<file path="config.mk">
export PLATFORM = asap7
export DESIGN_NAME = spike_event_arbiter
export DESIGN_NICKNAME = d
export VERILOG_FILES = /design/src/rtl/snn_pkg.sv /design/src/rtl/rr_pick.sv /design/src/rtl/spike_event_arbiter.sv
export SDC_FILE = /design/constraint.sdc
export NUM_CORES = 1
export LEC_CHECK = 0
export ABC_AREA = 1
export BUFFER_PORTS_ARGS = -buffer_cell BUFx2_ASAP7_75t_R
export CORE_MARGIN = 1
export CORE_UTILIZATION = 39
export CORNER = WC
export CTS_CLUSTER_SIZE = 24
export DETAILED_ROUTE_END_ITERATION = 6
export REMOVE_ABC_BUFFERS = 1
export SETUP_SLACK_MARGIN = 15.0
export SLEW_MARGIN = 20
export SYNTH_ARGS = -nofsm -noshare
export SYNTH_HDL_FRONTEND = slang
export SYNTH_SLANG_ARGS = --single-unit
</file>
<file path="constraint.sdc">
# times in ps, capacitances in fF
create_clock -name clk -period 650 [get_ports clk]
set_input_delay 32.5 -clock clk [delete_from_list [all_inputs] [get_ports clk]]
set_output_delay 32.5 -clock clk [all_outputs]
set_load 2 [all_outputs]
</file>
<file path="src/rtl/snn_pkg.sv">
// Shared definitions for the spiking-network event schedulers.
// Contents:
//   arb_state_t        - arbiter FSM state (ARB_IDLE, ARB_OFFER)
//   N_NEURONS_DEFAULT  - default number of spike sources per arbiter
package snn_pkg;

    typedef enum logic {
        ARB_IDLE  = 1'b0,
        ARB_OFFER = 1'b1
    } arb_state_t;

    localparam int unsigned N_NEURONS_DEFAULT = 4;

endpackage : snn_pkg

</file>
<file path="src/rtl/rr_pick.sv">
// Combinational rotate-priority finder.
// Scans req starting at index ptr, wrapping from N-1 back to 0, and returns
// the first set index.
// Ports:
//   req    in  [N-1:0]     request vector
//   ptr    in  [ID_W-1:0]  index with highest priority this cycle
//   gnt_id out [ID_W-1:0]  first set index at or after ptr (0 if none)
//   any    out             at least one request bit is set
module rr_pick #(
    parameter int unsigned N    = 4,
    parameter int unsigned ID_W = $clog2(N)
) (
    input  logic [N-1:0]    req,
    input  logic [ID_W-1:0] ptr,
    output logic [ID_W-1:0] gnt_id,
    output logic            any
);

    always_comb begin : pick
        int unsigned idx;
        gnt_id = '0;
        any    = 1'b0;
        idx    = 0;
        for (int unsigned k = 0; k < N; k++) begin
            idx = (32'(ptr) + k) % N;
            if (!any && req[idx]) begin
                any    = 1'b1;
                gnt_id = idx[ID_W-1:0];
            end
        end
    end

endmodule : rr_pick

</file>
<file path="src/rtl/spike_event_arbiter.sv">
// Round-robin spike event arbiter.
// Collects one-deep pending spike events from N_NEURONS sources and offers
// them one at a time on a valid/ready port to a shared synapse unit.
// Ports:
//   clk        in   system clock
//   rst_n      in   synchronous active-low reset
//   ena        in   enable; low suppresses capture and new offers
//   spike_in   in   per-neuron spike, one event per high cycle
//   ev_valid   out  event offered (registered)
//   ev_id      out  id of offered neuron (registered)
//   ev_ready   in   synapse unit accepts the offered event
//   busy       out  any event pending or offered
//   overflow   out  sticky flag: an event was dropped (registered)
//   clear_ovf  in   clears overflow; a same-cycle new overflow wins
module spike_event_arbiter
    import snn_pkg::*;
#(
    parameter int unsigned N_NEURONS = N_NEURONS_DEFAULT,
    parameter int unsigned ID_W      = $clog2(N_NEURONS)
) (
    input  logic                 clk,
    input  logic                 rst_n,
    input  logic                 ena,
    input  logic [N_NEURONS-1:0] spike_in,
    output logic                 ev_valid,
    output logic [ID_W-1:0]      ev_id,
    input  logic                 ev_ready,
    output logic                 busy,
    output logic                 overflow,
    input  logic                 clear_ovf
);

    localparam logic [N_NEURONS-1:0] ONE_HOT0 = {{(N_NEURONS-1){1'b0}}, 1'b1};
    localparam logic [ID_W-1:0]      LAST_ID  = ID_W'(N_NEURONS - 1);

    arb_state_t           state_q, state_d;
    logic [N_NEURONS-1:0] pending_q, pending_d;
    logic [ID_W-1:0]      ptr_q, ptr_d;
    logic                 ev_valid_q, ev_valid_d;
    logic [ID_W-1:0]      ev_id_q, ev_id_d;
    logic                 overflow_q, overflow_d;

    logic                 hs;
    logic [N_NEURONS-1:0] clr_mask;
    logic [N_NEURONS-1:0] cap;
    logic [N_NEURONS-1:0] pend_after_hs;
    logic                 ovf_hit;
    logic [ID_W-1:0]      ptr_after;
    logic [N_NEURONS-1:0] pick_req;
    logic [ID_W-1:0]      pick_ptr;
    logic [ID_W-1:0]      pick_id;
    logic                 pick_any;

    // Pending bookkeeping and overflow detection.
    always_comb begin
        hs            = ev_valid_q & ev_ready;
        clr_mask      = hs ? (ONE_HOT0 << ev_id_q) : '0;
        cap           = ena ? spike_in : '0;
        pend_after_hs = pending_q & ~clr_mask;
        pending_d     = pend_after_hs | cap;
        // A spike on the id being handshaked refills a just-freed slot,
        // so it is compared against the post-handshake view.
        ovf_hit       = |(cap & pend_after_hs);
        if (ovf_hit) begin
            overflow_d = 1'b1;
        end else if (clear_ovf) begin
            overflow_d = 1'b0;
        end else begin
            overflow_d = overflow_q;
        end
        ptr_after = (ev_id_q == LAST_ID) ? '0 : ev_id_q + ID_W'(1);
    end

    // One finder serves both cases: from ptr in IDLE, and from the
    // post-handshake pointer over the remaining bits in OFFER.
    always_comb begin
        if (state_q == ARB_OFFER) begin
            pick_req = pend_after_hs;
            pick_ptr = ptr_after;
        end else begin
            pick_req = pending_q;
            pick_ptr = ptr_q;
        end
    end

    rr_pick #(
        .N    (N_NEURONS),
        .ID_W (ID_W)
    ) u_pick (
        .req    (pick_req),
        .ptr    (pick_ptr),
        .gnt_id (pick_id),
        .any    (pick_any)
    );

    always_comb begin
        state_d    = state_q;
        ev_valid_d = ev_valid_q;
        ev_id_d    = ev_id_q;
        ptr_d      = ptr_q;
        case (state_q)
            ARB_IDLE: begin
                if (ena && pick_any) begin
                    state_d    = ARB_OFFER;
                    ev_valid_d = 1'b1;
                    ev_id_d    = pick_id;
                end
            end
            ARB_OFFER: begin
                if (hs) begin
                    ptr_d = ptr_after;
                    if (ena && pick_any) begin
                        ev_id_d = pick_id;
                    end else begin
                        state_d    = ARB_IDLE;
                        ev_valid_d = 1'b0;
                    end
                end
            end
            default: begin
                state_d    = ARB_IDLE;
                ev_valid_d = 1'b0;
            end
        endcase
    end

    always_ff @(posedge clk) begin
        if (!rst_n) begin
            state_q    <= ARB_IDLE;
            pending_q  <= '0;
            ptr_q      <= '0;
            ev_valid_q <= 1'b0;
            ev_id_q    <= '0;
            overflow_q <= 1'b0;
        end else begin
            state_q    <= state_d;
            pending_q  <= pending_d;
            ptr_q      <= ptr_d;
            ev_valid_q <= ev_valid_d;
            ev_id_q    <= ev_id_d;
            overflow_q <= overflow_d;
        end
    end

    assign ev_valid = ev_valid_q;
    assign ev_id    = ev_id_q;
    assign overflow = overflow_q;
    assign busy     = (|pending_q) | ev_valid_q;

endmodule : spike_event_arbiter

</file>
==> metrics.txt, run 1 <==
outcome finished, final reports clean; iteration-0 DRC count of the detailed router 18; fmax 1.75 GHz; critical path peak fanout 7; Overall Global Routing Usage 0.0572; CP bufs+invs 2; latest clock arrival within the worst-skew pair 61 ps; Max stage delay on crit path 96 ps; placeable core region 39.6 um^2; Mapped Area 16.2 um^2; Peak VDD IR 0.00155 V; Avg Cell Area, Syn 0.121 um^2; total die area 71.3 um^2; PostCTS Resize Cnt 0; layout filler cell count 212; worst slew pin tran 147 ps; clk_skew 3.92 ps; DR pass1 iterations 2; Synth area leaders DFFHQNx1 20%, OAI21x1 14%, AOI21x1 12%; Synth top area share 0.198; share of layout cells above drive strength 1 0.283; number of global-route vias before repair 1162; min Tclk post-route 572 ps; Critical Path Slowest Stage Cell DFFHQNx1; CP top delay family compound AO/OA/AOI/OAI gates; Final Max Slew Viols 0; Yosys cell types 26; Ys Warns 1; Max-cap violations 0; Die H 8.44 um; critical path cell sequence BUFx2 > AOI21x1 > BUFx2 > XOR2x2 > OAI21x1 > NAND2x2 > NAND3x2 > OAI21x1 > NOR2x2 > NAND2x1 > AOI21x1; Initial Util 0.409; FFs w/ async S/R, synth 0; HPWL after detailed placement 253 um; crit path DAT 628 ps; CP endpoint kind flop; ys flop type DFFHQNx1; Ports 14; largest net degree at the start of global routing 9; Sink Count 11; GP Congestion 0.500; Port Buffer Count 13; register bit total from synthesis 11; clock root buffer BUFx2; setup TNS 0 ps; data required time of the worst path 707 ps; Num CTS Buffers 3; H-tree Lvls 1; DR DRC count 0; Via density 5.74; most frequent cells after synthesis 20 x NAND2x1, 19 x OAI21x1, 16 x AOI21x1, 15 x NOR2x1, 13 x INVx1; ant diodes 0; Vias 1136; Crit Path Category reg2reg; NumNets Final 162; P_leak 190 nW; Rel. slew slack 0.541; Syn-to-layout area delta 13.2%; Final Core Density 0.463; Hold Path Class in2reg; Max clock buf depth 2; clk slew on worst S/H paths 35 ps; Final ANT Viol Nets 0; Overflow after GRT 0; Tcrit/Tclk final 0.879; DIE WIDTH 8.44 um; CP Launch Type flop; Post-Synthesis Cells 134; count leader, synth NAND2x1; Fin. Hold Viols 0; largest area contributor in the synthesized netlist DFFHQNx1; Routed Wire Length 295 um; Rows 23; hold buffer count at cts 1; RSZ-0062 raised after global routing no; Pwr Density 5090 mW/mm^2; CTS tree done; WL per Instance 1.49 um; first-pass GRT wire length 500 um; register area share after synthesis 0.198; # Post-CTS Setup Buffers 0; endpoints failing setup 0
-- final timing paths --
check / startpoint / endpoint / slack [ps] / cells past startpoint
min: spike_in[1] / pending_q[1]$_SDFF_PN0_ / 9 / 3
max: state_q$_SDFF_PN0_ / ev_id[0]$_SDFFE_PN0P_ / 78 / 11
max reg2reg: state_q$_SDFF_PN0_ / ev_id[0]$_SDFFE_PN0P_ / 78 / 11
min reg2reg: ptr_q[0]$_SDFFE_PN0P_ / ptr_q[0]$_SDFFE_PN0P_ / 97 / 1
-- layout make-up --
class	count	area, um^2	share of cell area
Multi-Input combinational cell	103	11.3	0.619
Sequential cell	11	3.21	0.175
Tap cell	46	1.34	0.0732
Timing Repair Buffer	17	1.24	0.0676
Inverter	17	0.904	0.0493
Clock buffer	4	0.292	0.0159
-- layer usage --
layer  vias to the layer above  GRT usage  wire length, um
M7                           -          0                0
M6                           0          0                0
M5                           0     0.0233               12
M4                          14     0.0150               14
M3                          39      0.120              149
M2                         608      0.119              118
M1                         475          -                -
-- layout by cell type, fill, tap and decap left out, drive strengths merged --
| cell | synthesis | routed |
|---|---|---|
| OR3 | 2 | 2 |
| NOR3 | 1 | 1 |
| NAND3 | 4 | 4 |
| XOR2 | 3 | 3 |
| AO21 | 3 | 3 |
| AOI211 | 1 | 1 |
| DFFHQN | 11 | 11 |
| NAND2 | 21 | 21 |
| AOI221 | 2 | 2 |
| OA21 | 4 | 4 |
| NOR2 | 17 | 17 |
| AOI21 | 16 | 16 |
| BUF | 3 | 21 |
| AND3 | 1 | 1 |
| INV | 17 | 17 |
| OAI21 | 19 | 19 |
| AND2 | 8 | 8 |
| OR5 | 1 | 1 |
-- logic make-up (layout without fill, tap and decap cells) --
group / count (synthesis) / count (layout) / synth area share
compound gates: 45 / 45 / 0.330
xor+xnor: 3 / 3 / 0.0306
buf+inv: 20 / 38 / 0.101
flops: 11 / 11 / 0.198
simple gates: 55 / 55 / 0.341
-- worst min-delay path: cells and delay by family --
| family | cells | cell delay (ps) |
|---|---|---|
| compound gates | 1 | 17 |
| buf+inv | 1 | 23 |
| simple gates | 1 | 20 |
-- through the flow --
| step | instances | setup slack (ps) | hold slack (ps) | total power, mW | cell area, um^2 |
|---|---|---|---|---|---|
| 6_report | 198 | 78.4 | 8.70 | 0.0932 | 18.3 |
| 5_1_grt | 198 | 59.0 | 8.51 | 0.0972 | 18.3 |
| 4_1_cts | 198 | 78.5 | 9.11 | 0.0938 | 18.3 |
| 3_5_place_dp | 193 | 83.8 | 71.2 | 0.0834 | 18.0 |
| 3_3_place_gp | 193 | 95.7 | 71.3 | 0.0831 | 18.0 |
| 2_1_floorplan | 131 | 55.9 | 37.5 | 0.0752 | 15.5 |
-- sequential cells by signal (all words and copies together) (netlist names) --
name,flops
pending_q,4
ev_id,2
ptr_q,2
ev_valid,1
overflow,1
state_q,1
-- where the power goes --
| group | switching [mW] | leakage [nW] | internal (mW) |
|---|---|---|---|
| registers | 0.00249 | 30.0 | 0.0192 |
| logic | 0.0387 | 156 | 0.0221 |
| clock network | 0.00567 | 3.77 | 0.00485 |
(Power assumes the default switching activity.)
==> run 2: changes to the inputs <==
SLEW_MARGIN = 5   (was 20)
SYNTH_HIERARCHICAL = 1   (was unset)
SYNTH_MINIMUM_KEEP_SIZE = 0   (was unset)
==> run 2 against run 1 <==
Register-to-register slack got worse by 29 ps; first-iteration DRC count is 28% lower; hold slack got worse by 2.7 ps; largest power group unchanged; sequential power shrank 4%; flip-flop and latch count did not move; clock power is essentially flat; count of clock-buffer cells in the layout did not move; design area fell by 9.8%; clock skew shrank 0.36 ps.
==> metrics.txt, run 2 <==
outcome finished, final reports clean; worst slew pin tran 148 ps; r2r setup slk 50 ps; worst setup margin 49.7 ps; endpoints failing setup 0; largest area contributor in the synthesized netlist DFFHQNx1; WL per Instance 1.28 um; crit path DAT 645 ps; Mapped Area 14.4 um^2; Final Max Slew Viols 0; setup TNS 0 ps; P_leak 176 nW; data required time of the worst path 694 ps; CP bufs+invs 3; FFs w/ async S/R, synth 0; H-tree Lvls 1; clock root buffer BUFx2; ant diodes 0; Avg Cell Area, Syn 0.116 um^2; Post-DP Area 16.2 um^2; max reg flops 4; iteration-0 DRC count of the detailed router 13; Most common cell on crit path NAND2x1; placeable core region 35.9 um^2; first-pass GRT wire length 411 um; Synth top area share 0.223; # Post-CTS Setup Buffers 0; CP startpoint ev_id[0]$_SDFFE_PN0P_; Final ANT Viol Nets 0; total die area 65.2 um^2; GP Congestion 0.486; Worst Reg-to-Reg Cells 13; Overall Global Routing Usage 0.0484; final cell count without fillers 183; register bit total from synthesis 11; DR DRC count 0; Routed Wire Length 235 um; Port Buffer Count 13; clk slew on worst S/H paths 34 ps; largest net degree at the start of global routing 11; count leader, synth INVx1; Reg2Reg Launch Point ev_id[0]$_SDFFE_PN0P_; Max-cap violations 0; worst min-delay path startpoint rst_n; simple-gate share of the synthesized area 0.395; most frequent cells after synthesis 18 x INVx1, 11 x AOI21x1, 11 x DFFHQNx1, 10 x AND2x2, 10 x NAND2x1; Reg2Reg Capture Point ev_id[0]$_SDFFE_PN0P_; RSZ-0062 raised after global routing no; CP Launch Type flop; Pwr Density 4230 mW/mm^2; Rows 22; fmax 1.67 GHz; PostCTS Resize Cnt 0; hold depth 2; latest clock arrival within the worst-skew pair 59 ps; HPWL after detailed placement 210 um; Rel. slew slack 0.536; NumNets Final 149; Tcrit/Tclk final 0.924; worst hold slack 5.99 ps; register area share after synthesis 0.223; XOR/XNOR Fraction of Synth Area 0.0233; Max stage delay on crit path 117 ps; ys flop type DFFHQNx1; Ports 14; Fin. Hold Viols 0; dpl cells 179; share of layout cells above drive strength 1 0.403; Most flops, register pending_q; DR pass1 iterations 2; CP endpoint kind flop; Initial Util 0.401; CTS tree done; post-synthesis adder-cell area fraction 0; Vias 970; Finished Cell Area 16.5 um^2; Peak VDD IR 0.000883 V; min Tclk post-route 600 ps; Num CTS Buffers 3; DIE WIDTH 8.08 um; Via density 5.30; hold buffer count at cts 0; Synth area leaders DFFHQNx1 22%, NAND2x2 9.1%, AOI21x1 8.9%; Overflow after GRT 0; Die H 8.08 um; Max clock buf depth 2; largest family of logic cells by synthesized area simple AND/OR/NAND/NOR gates; Critical Path Slowest Stage Cell DFFHQNx1; Sink Count 11; Hold Crit Endpoint pending_q[2]$_SDFF_PN0_; Ys Warns 33; layout filler cell count 211; Yosys cell types 27; post-synthesis compound-gate area fraction 0.245; most frequent cells in the layout 18 x INVx1, 18 x BUFx2, 11 x AOI21x1, 11 x DFFHQNx1; number of global-route vias before repair 935; Hold Path Class in2reg; critical path cell sequence INVx3 > NOR2x1 > AO21x1 > INVx1 > NAND2x1 > NAND2x2 > NAND2x2 > INVx1 > NAND2x1 > NAND2x1 > AO21x1 > AOI21x1 > OA21x2; clk_skew 3.56 ps; Post-Synthesis Cells 124; CP top delay family compound AO/OA/AOI/OAI gates; Crit Path Category reg2reg; pre-CTS setup slack 47.4 ps; critical path peak fanout 10; Syn-to-layout area delta 14.8%
==> run 2: cell type report <==
type	count	area, um^2	share of cell area
Clock buffer	4	0.292	0.0176
Tap cell	44	1.28	0.0776
Timing Repair Buffer	14	1.02	0.0617
Multi-Input combinational cell	86	9.55	0.578
Inverter	24	1.18	0.0714
Sequential cell	11	3.21	0.194
==> run 2: per-stage QoR <==
stage	utilization	total power [mW]
after floorplan	-	0.0551
after global placement	0.452	0.0605
after detailed placement	0.452	0.0607
after CTS	0.460	0.0706
after global routing	0.460	0.0730
final	0.460	0.0700
==> run 2: logic make-up after synthesis <==
logic type | after synthesis
and+or+nand+nor | 52
xor gates and xnor gates | 2
buffers and inverters | 27
DFF | 11
AOI/OAI and AO/OA | 32
==> run 2: power breakdown <==
group	leakage, nW	switching (mW)	internal, mW
clock network	3.77	0.00534	0.00485
logic	142	0.0229	0.0158
registers	30.2	0.00243	0.0184
total	176	0.0307	0.0391
==> run 2: layer usage <==
metal  track usage  wire (um)
M2           0.104         98
M3           0.101        117
M4          0.0189         14
M5          0.0106          4
M6               0          0
M7               0          0
==> run 2: how the worst max path moves through the flow <==
stage / endpoint / slack, ps / depth (start not counted)
after detailed placement: ev_id[0]$_SDFFE_PN0P_ / 47 / 13
after global routing: ev_id[0]$_SDFFE_PN0P_ / 23 / 13
final: ev_id[0]$_SDFFE_PN0P_ / 50 / 13
after CTS: ev_id[0]$_SDFFE_PN0P_ / 49 / 13
after global placement: ev_id[0]$_SDFFE_PN0P_ / 61 / 13
after floorplan: ev_id[0]$_SDFFE_PN0P_ / 62 / 13
==> run 3: changes to the inputs <==
clock period = 480 ps   (was 650 ps; I/O delays follow)
==> run 3 against run 2 <==
The run now ends with negative setup slack unresolved; setup slack worse by 52 ps; sequential power rose by 28%; flip-flop and latch count did not move; wire length up 15%; clock power up 34%; via count is 19% higher; maximum frequency increased by 25%; die area is the same; clock skew down 0.16 ps; power rose by 70%; critical endpoint unchanged; largest cell class unchanged; largest power group unchanged; highest routed layer unchanged.
==> metrics.txt, run 3 (synthesis gave the netlist of run 2 again) <==
largest net degree at the start of global routing 8; Hold Path Class in2reg; Initial Util 0.401; Sink Count 11; worst slew pin tran 126 ps; Final Max Slew Viols 0; Pwr Density 5780 mW/mm^2; Syn-to-layout area delta 43.1%; min Tclk post-route 482 ps; iteration-0 DRC count of the detailed router 0; Peak VDD IR 0.00169 V; DR DRC count 0; WL per Instance 1.21 um; M4 Wirelength 19 um; Ports 14; total die area 65.2 um^2; Num CTS Buffers 3; clk_skew 3.40 ps; HPWL after detailed placement 229 um; Via density 5.16; Overall Global Routing Usage 0.0552; critical path peak fanout 5; first-pass GRT wire length 460 um; placeable core region 35.9 um^2; Tcrit/Tclk final 1.00; DR pass1 iterations 1; Rows 22; M3 routed WL 147 um; clock root buffer BUFx2; worst setup margin -1.86 ps; Rel. slew slack 0.605; ant diodes 0; P_leak 257 nW; Tot Pwr 119 uW; CTS tree done; Critical Path Slowest Stage Cell DFFHQNx1; endpoints failing setup 1; max reg flops 4; RSZ-0062 raised after global routing yes; latest clock arrival within the worst-skew pair 59 ps; CP bufs+invs 3; Final Core Density 0.574; Most flops, register pending_q; fmax 2.08 GHz; GP Congestion 0.482; failing checks negative setup slack; Most common cell on crit path BUFx6f; Routed Wire Length 271 um; commonest non-fill, non-tap cell in the layout BUFx2; wl on M2 99 um; final cell count without fillers 224; H-tree Lvls 1; data required time of the worst path 525 ps; outcome complete, but fails checks; NumNets Final 190; Crit Path Category reg2reg; Max clock buf depth 2; number of global-route vias before repair 1140; share of layout cells above drive strength 1 0.617; critical path cell sequence INVx3 > NOR2x1 > AO21x2 > BUFx6f > BUFx6f > XOR2x1 > OAI21x1 > NAND2x2 > OR3x1 > AOI21x1 > OA21x2; CP Launch Type flop; Vias 1156; pre-CTS setup slack -17.6 ps; Die H 8.08 um; DIE WIDTH 8.08 um; Port Buffer Count 13; Final ANT Viol Nets 0; clk slew on worst S/H paths 32 ps; CP top delay family compound AO/OA/AOI/OAI gates; crit path DAT 527 ps; Max-cap violations 0; CP endpoint kind flop; Overflow after GRT 0; Max stage delay on crit path 95 ps; most frequent cells in the layout 45 x BUFx2, 14 x NAND2x2, 12 x INVx1; Fin. Hold Viols 0; dpl cells 208
run 3: cell types whose count changed in the layout (fill, tap and decap cells not counted), moves of 5 or more:
cell	delta
BUFx2	+27
BUFx3	+9
INVx1	-6
BUFx6f	+5
INVx2	+5
NAND2x1	-5
NAND2x2	+5
run 3: what timing repair did:
action,in CTS,in global routing
hold endpoints to repair,1,1
pin swaps,18,14
setup buffers,5,5
endpoints found under the setup margin,4,4
resized for setup,14,8
hold buffers,1,1
run 3: metrics by stage:
| stage | cell area, um^2 | TNS, ps | hold slack, ps |
|---|---|---|---|
| 2_1_floorplan | 13.9 | -387 | 29.0 |
| 3_3_place_gp | 18.6 | -28.7 | 66.5 |
| 3_5_place_dp | 18.6 | -49.4 | 67.1 |
| 4_1_cts | 19.7 | -1.15 | 0.224 |
| 5_1_grt | 20.6 | -45.8 | 0.861 |
| 6_report | 20.6 | -1.86 | 1.72 |
run 3: worst paths after layout:
kind / startpoint / to / slack (ps) / depth (start not counted)
worst max register to register: ev_id[0]$_SDFFE_PN0P_ / ev_id[0]$_SDFFE_PN0P_ / -2 / 11
worst max-delay path: ev_id[0]$_SDFFE_PN0P_ / ev_id[0]$_SDFFE_PN0P_ / -2 / 11
worst min register to register: ptr_q[1]$_SDFFE_PN0P_ / ptr_q[1]$_SDFFE_PN0P_ / 78 / 1
worst min-delay path: spike_in[3] / pending_q[3]$_SDFF_PN0_ / 2 / 3
run 3: report_power, final:
group | switching (mW) | internal, mW
Clock | 0.00714 | 0.00656
Sequential | 0.00175 | 0.0249
Combinational | 0.0392 | 0.0392
run 3: metal layers:
metal / global-route usage / share of wire / up-vias
M1: - / - / 501
M5: 0.0106 / 0.015 / 0
M7: 0 / 0 / -
M2: 0.107 / 0.37 / 609
M4: 0.0271 / 0.070 / 8
M3: 0.122 / 0.54 / 38
M6: 0 / 0 / 0
run 3: tightest hold or removal path: cells and delay by family:
| family | cells | cell delay [ps] |
|---|---|---|
| buffers and inverters | 1 | 23 |
| AND/OR/NAND/NOR | 1 | 20 |
| AO/OA/AOI/OAI | 1 | 17 |
run 3: cell type report:
type / instances / area (um^2)
multi-input cells: 86 / 10.0
repair buffers: 55 / 4.51
flip-flops and latches: 11 / 3.21
clock buffers: 4 / 0.292
fillers: 202 / 15.3
inverters: 24 / 1.28
well taps: 44 / 1.28
